File: src/rtl/fir_seq_ctrl.sv
// Purpose : loads N_TAPS coefficients over a valid/ready stream, then flushes
//           the FIR delay line and enables the filter.
// Latency : cfg_start -> cfg_ready is 1 cycle. The last accepted word -> out_valid is N_TAPS+1 cycles.
// Backpressure: cfg_ready is high only in LOAD. A cfg_valid gap holds the load position.
//
// Ports:
//   clk, rst        - clock and asynchronous active-low reset
//   cfg_start       - begin or restart a configuration from any state
//   cfg_valid/ready - coefficient word handshake. cfg_data is the two's complement word.
//   coef_flat       - registered coefficients. Tap k is at [k*BW_coef +: BW_coef].
//   clear_dl        - one-cycle pulse that zeroes the FIR delay line
//   fir_en          - FIR shift/accumulate enable (FLUSH and RUN)
//   out_valid       - FIR output is meaningful (RUN)
//   load_done       - one-cycle pulse after the last coefficient is accepted
module fir_seq_ctrl #(
    parameter int N_TAPS  = 4,
    parameter int BW_coef = 6,
    parameter int IDX_W   = $clog2(N_TAPS + 1)
) (
    input  logic                      clk,
    input  logic                      rst,
    input  logic                      cfg_start,
    input  logic                      cfg_valid,
    input  logic [BW_coef-1:0]        cfg_data,
    output logic                      cfg_ready,
    output logic [N_TAPS*BW_coef-1:0] coef_flat,
    output logic                      clear_dl,
    output logic                      fir_en,
    output logic                      out_valid,
    output logic                      load_done
);

    typedef enum logic [1:0] {
        IDLE  = 2'd0,
        LOAD  = 2'd1,
        FLUSH = 2'd2,
        RUN   = 2'd3
    } state_t;

    localparam logic [IDX_W-1:0] LAST = IDX_W'(N_TAPS - 1);

    state_t                      state_q, state_d;
    logic [IDX_W-1:0]            idx_q, idx_d;
    logic [IDX_W-1:0]            flush_cnt_q, flush_cnt_d;
    logic [N_TAPS*BW_coef-1:0]   coef_q, coef_d;

    always_ff @(posedge clk or negedge rst) begin
        if (!rst) begin
            state_q     <= IDLE;
            idx_q       <= '0;
            flush_cnt_q <= '0;
            coef_q      <= '0;
        end else begin
            state_q     <= state_d;
            idx_q       <= idx_d;
            flush_cnt_q <= flush_cnt_d;
            coef_q      <= coef_d;
        end
    end

    always_comb begin
        state_d     = state_q;
        idx_d       = idx_q;
        flush_cnt_d = flush_cnt_q;
        coef_d      = coef_q;

        case (state_q)
            IDLE: begin
                // cfg_valid is deliberately ignored here, even alongside cfg_start.
                if (cfg_start) begin
                    state_d = LOAD;
                    idx_d   = '0;
                end
            end

            LOAD: begin
                if (cfg_start) begin
                    // A restart discards any word offered in the same cycle.
                    idx_d = '0;
                end else if (cfg_valid) begin
                    for (int k = 0; k < N_TAPS; k++) begin
                        if (idx_q == IDX_W'(k)) begin
                            coef_d[k*BW_coef +: BW_coef] = cfg_data;
                        end
                    end
                    if (idx_q == LAST) begin
                        state_d     = FLUSH;
                        idx_d       = '0;
                        flush_cnt_d = '0;
                    end else begin
                        idx_d = idx_q + IDX_W'(1);
                    end
                end
            end

            FLUSH: begin
                if (cfg_start) begin
                    state_d = LOAD;
                    idx_d   = '0;
                end else if (flush_cnt_q == LAST) begin
                    state_d = RUN;
                end else begin
                    flush_cnt_d = flush_cnt_q + IDX_W'(1);
                end
            end

            RUN: begin
                if (cfg_start) begin
                    state_d = LOAD;
                    idx_d   = '0;
                end
            end

            default: begin
                state_d = IDLE;
                idx_d   = '0;
            end
        endcase
    end

    // FLUSH can only be entered from the final LOAD transfer with flush_cnt
    // cleared. So its first cycle marks both load completion and the delay-line clear.
    assign cfg_ready = (state_q == LOAD);
    assign fir_en    = (state_q == FLUSH) || (state_q == RUN);
    assign out_valid = (state_q == RUN);
    assign clear_dl  = (state_q == FLUSH) && (flush_cnt_q == '0);
    assign load_done = (state_q == FLUSH) && (flush_cnt_q == '0);
    assign coef_flat = coef_q;

endmodule

File: config.mk
export PLATFORM = asap7
export DESIGN_NAME = fir_seq_ctrl
export DESIGN_NICKNAME = d
export VERILOG_FILES = /design/src/rtl/fir_seq_ctrl.sv
export SDC_FILE = /design/constraint.sdc
export NUM_CORES = 1
export LEC_CHECK = 0
export ABC_AREA = 1
export BUFFER_PORTS_ARGS = -buffer_cell BUFx4_ASAP7_75t_R
export CORE_ASPECT_RATIO = 1.25
export CORE_UTILIZATION = 25
export CORNER = BC
export DETAILED_ROUTE_END_ITERATION = 7
export SETUP_SLACK_MARGIN = 15.0
export SLEW_MARGIN = 20
export SYNTH_ARGS = -nofsm -noshare
export SYNTH_HDL_FRONTEND = slang
export SYNTH_SLANG_ARGS = --single-unit
File: constraint.sdc
# times in ps, capacitances in fF
create_clock -name clk -period 235 [get_ports clk]
set_input_delay 11.75 -clock clk [delete_from_list [all_inputs] [get_ports clk]]
set_output_delay 11.75 -clock clk [all_outputs]
set_load 3 [all_outputs]
==> results.md <==
- CP Buf/Inv Count: 1
- Final hold viol count: 0
- Number of global-route vias before repair: 1659
- Std-Cell Rows: 41
- Share of cells above drive strength 1: 30.2%
- Drt wl/cell: roughly 1.3 um
- Post-route DRC: 0
- Critical Path RT: between 200 and 300 ps
- Fin nets: 278
- Post-cts resize count: 0
- Syn_area_per_cell: 0.135 um2
- Core Area: 99.2 um2
- Synthesis-to-layout area growth: 32.6%
- Final period util: 85.4%
- Outcome: finished, final reports clean
- Die height: approximately 13 um
- CTS tree: built
- Largest net degree at the start of global routing: 33
- First-pass GRT wire length: 789 um
- Total global routing overflow: 0
- Reg clk slew, reported paths: 15 ps
- Total die area: 147 um2
- Initial core utilization: between 20% and 30%
- Class of the worst hold path: in -> reg
- Slowest cell on crit path: DFFASRHQNx1
- Max Slew Vio Count: 0
- CP Capture Type: flip-flop
- Slew Limit Headroom: a little under 70%
- Clk sinks: 32
- Register area share after synthesis: 47.5%
- Setup Skew: 2.02 ps
- Remaining antenna violation count: 0
- Final Routed Wirelength: 472 um
- #FFs+latches synth: 32
- Max Clk Rate: 4980 MHz
- Cell Area, Synth: 25.5 um2
- DRT iter0 DRCs: 23
- Diodes inserted: 0
- Via/cell ratio: around 4.8
- Hold slack: 1.62 ps
- H-tree levels: 2
- Worst slew pin tran: 103 ps
- Cell count after synthesis: 189
- Max IR drop VDD: around 5 mV
- Library cells used by synthesis: 25
- Fill cells: between 500 and 600
- Clock root buffer: BUFx4
- Reg2reg setup slack: 34 ps
- Final Power: 0.00100 W
- Crit path max fanout: 13
- RSZ-0062 raised after global routing: false
- Lkg Pwr: 16.9 nW
- Synth warn: 1
- P per Cell Area: 29700 nW/um2
- Worst Path Arrival: 238 ps
- Register area: between 10 and 15 um2
- Most common cell on crit path: NAND2x2
- GR Util All Layers: between 4 and 5%
- GPL Wtd Cong: about 0.52
- Final worst path period need: 201 ps
- Skew-Pair Late Insertion Delay: 40 ps
- IO Count: 39
- Area of the multi-input gates: 10.3 um2
- CTS Buf Count: 5
- Final setup TNS: 0 ps
- Startpoint Class: flip-flop
- Final setup viols: 0
- Port bufs: 38
- Chip Width: 11.0 um
- Critical path class: reg -> reg
- Postcts setup bufs: 0
- CP peak stage delay: slightly above 70 ps
- Cell Chain, Critical Path: INVx8 -> NAND2x2 -> NOR2x2 -> NAND2x2 -> NAND2x2 -> NAND2x1 -> OAI21x1
- Vias: 1685
- Clock buffer depth: 2
- CP delay by family, top: simple AND/OR/NAND/NOR gates
- Max Cap Violations: 0
- First-pass DRT Iterations: 3
- Detailed Place HPWL: 367 um
[cell type report]
| type | count | area share, % |
|---|---|---|
| well taps | 82 | 7.07 |
| inverters | 44 | 6.03 |
| multi-input cells | 104 | 30.5 |
| clock buffers | 7 | 2.54 |
| tie cells | 32 | 4.14 |
| flip-flops and latches | 32 | 35.8 |
| repair buffers | 49 | 13.9 |
[sequential cells by signal, summed over array words and instances, names as in the netlist]
signal and flops:
coef_flat 24, flush_cnt_q 3, idx_q 3, state_q 2
[power breakdown]
part,internal [W],total [W],switching (W)
logic,0.000237,0.000486,0.000249
registers,0.000291,0.000361,0.0000706
clock network,0.0000889,0.000156,0.0000673
[through the flow]
stage / setup WS [ps] / instance area (um2) / utilization (%) / cells
2_1_floorplan: 63.8 / 26.9 / - / 220
3_3_place_gp: 37.6 / 32.3 / 32.5 / 333
3_5_place_dp: 34.2 / 32.3 / 32.5 / 333
4_1_cts: 34.3 / 33.8 / 34.1 / 350
5_1_grt: 25.1 / 33.8 / 34.1 / 350
6_report: 34.2 / 33.8 / 34.1 / 350
[final timing paths]
kind / start / endpoint / cells past startpoint
setup / recovery: state_q[0] / flush_cnt_q[1] / 7
hold / removal: cfg_data[2] / coef_flat[2] / 3
setup reg to reg: state_q[0] / flush_cnt_q[1] / 7
hold reg to reg: coef_flat[13] / coef_flat[13] / 1
max in group asynchronous: rst / state_q[1] / 3
min in group asynchronous: rst / coef_flat[9] / 3
[layer usage]
layer,vias to the layer above,wire length [um],track usage [%]
M7,-,0,0
M6,0,0,0
M5,0,13,1.42
M4,22,32,1.67
M3,74,232,8.25
M2,896,193,9.17
M1,693,-,-
[cells in the mapped netlist]
library cell	count	share of area [%]
AND2x2	4	1.4
AND2x4	1	0.57
AND3x1	2	0.69
AND4x1	2	0.80
AO21x1	10	3.4
AO21x2	4	1.6
AOI21x1	4	1.8
BUFx10	1	0.80
BUFx2	3	0.86
BUFx4f	1	0.46
BUFx6f	3	1.7
DFFASRHQNx1	32	48
INVx1	42	7.2
INVx2	1	0.23
INVx8	1	0.57
NAND2x1	19	6.5
NAND2x2	3	1.7
NAND3x1	1	0.63
NOR2x1	23	7.9
NOR2x2	1	0.57
NOR3x1	3	1.9
OA21x2	10	4.0
OAI21x1	10	4.6
OR3x1	7	2.4
TIEHIx1	1	0.17
[worst register-to-register path, delay by kind of cell, from the launching register on]
family | cells | stage delay, ps
and+or+nand+nor | 5 | 105
DFF | 1 | 71
buffers and inverters | 1 | 12
AOI/OAI and AO/OA | 1 | 9
[what timing repair did]
action / 4_1_cts / 5_1_grt
hold buffers: 10 / 0
endpoints found under the hold margin: 40 / 0
setup endpoints to repair: 0 / 0
[cell families (layout without fill, tap and decap cells)]
kind of cell,after synthesis,count (layout),share of synthesized area [%]
other cells,1,32,0.171
simple gates,66,66,25.0
flops,32,32,47.5
compound gates,38,38,15.4
buf+inv,52,100,11.8
[layout by cell type, fill, tap and decap left out, types with 2 or more instances in the layout]
| cell type | count |
|---|---|
| OA21x2 | 10 |
| AND3x1 | 2 |
| NOR2x1 | 23 |
| AO21x1 | 10 |
| AND4x1 | 2 |
| OAI21x1 | 10 |
| DFFASRHQNx1 | 32 |
| NOR3x1 | 3 |
| AOI21x1 | 4 |
| INVx1 | 42 |
| OR3x1 | 7 |
| BUFx8 | 2 |
| AO21x2 | 4 |
| NAND2x2 | 3 |
| BUFx4 | 43 |
| BUFx2 | 10 |
| TIEHIx1 | 32 |
| AND2x2 | 4 |
| NAND2x1 | 19 |
Power figures use the tool's default switching activity.
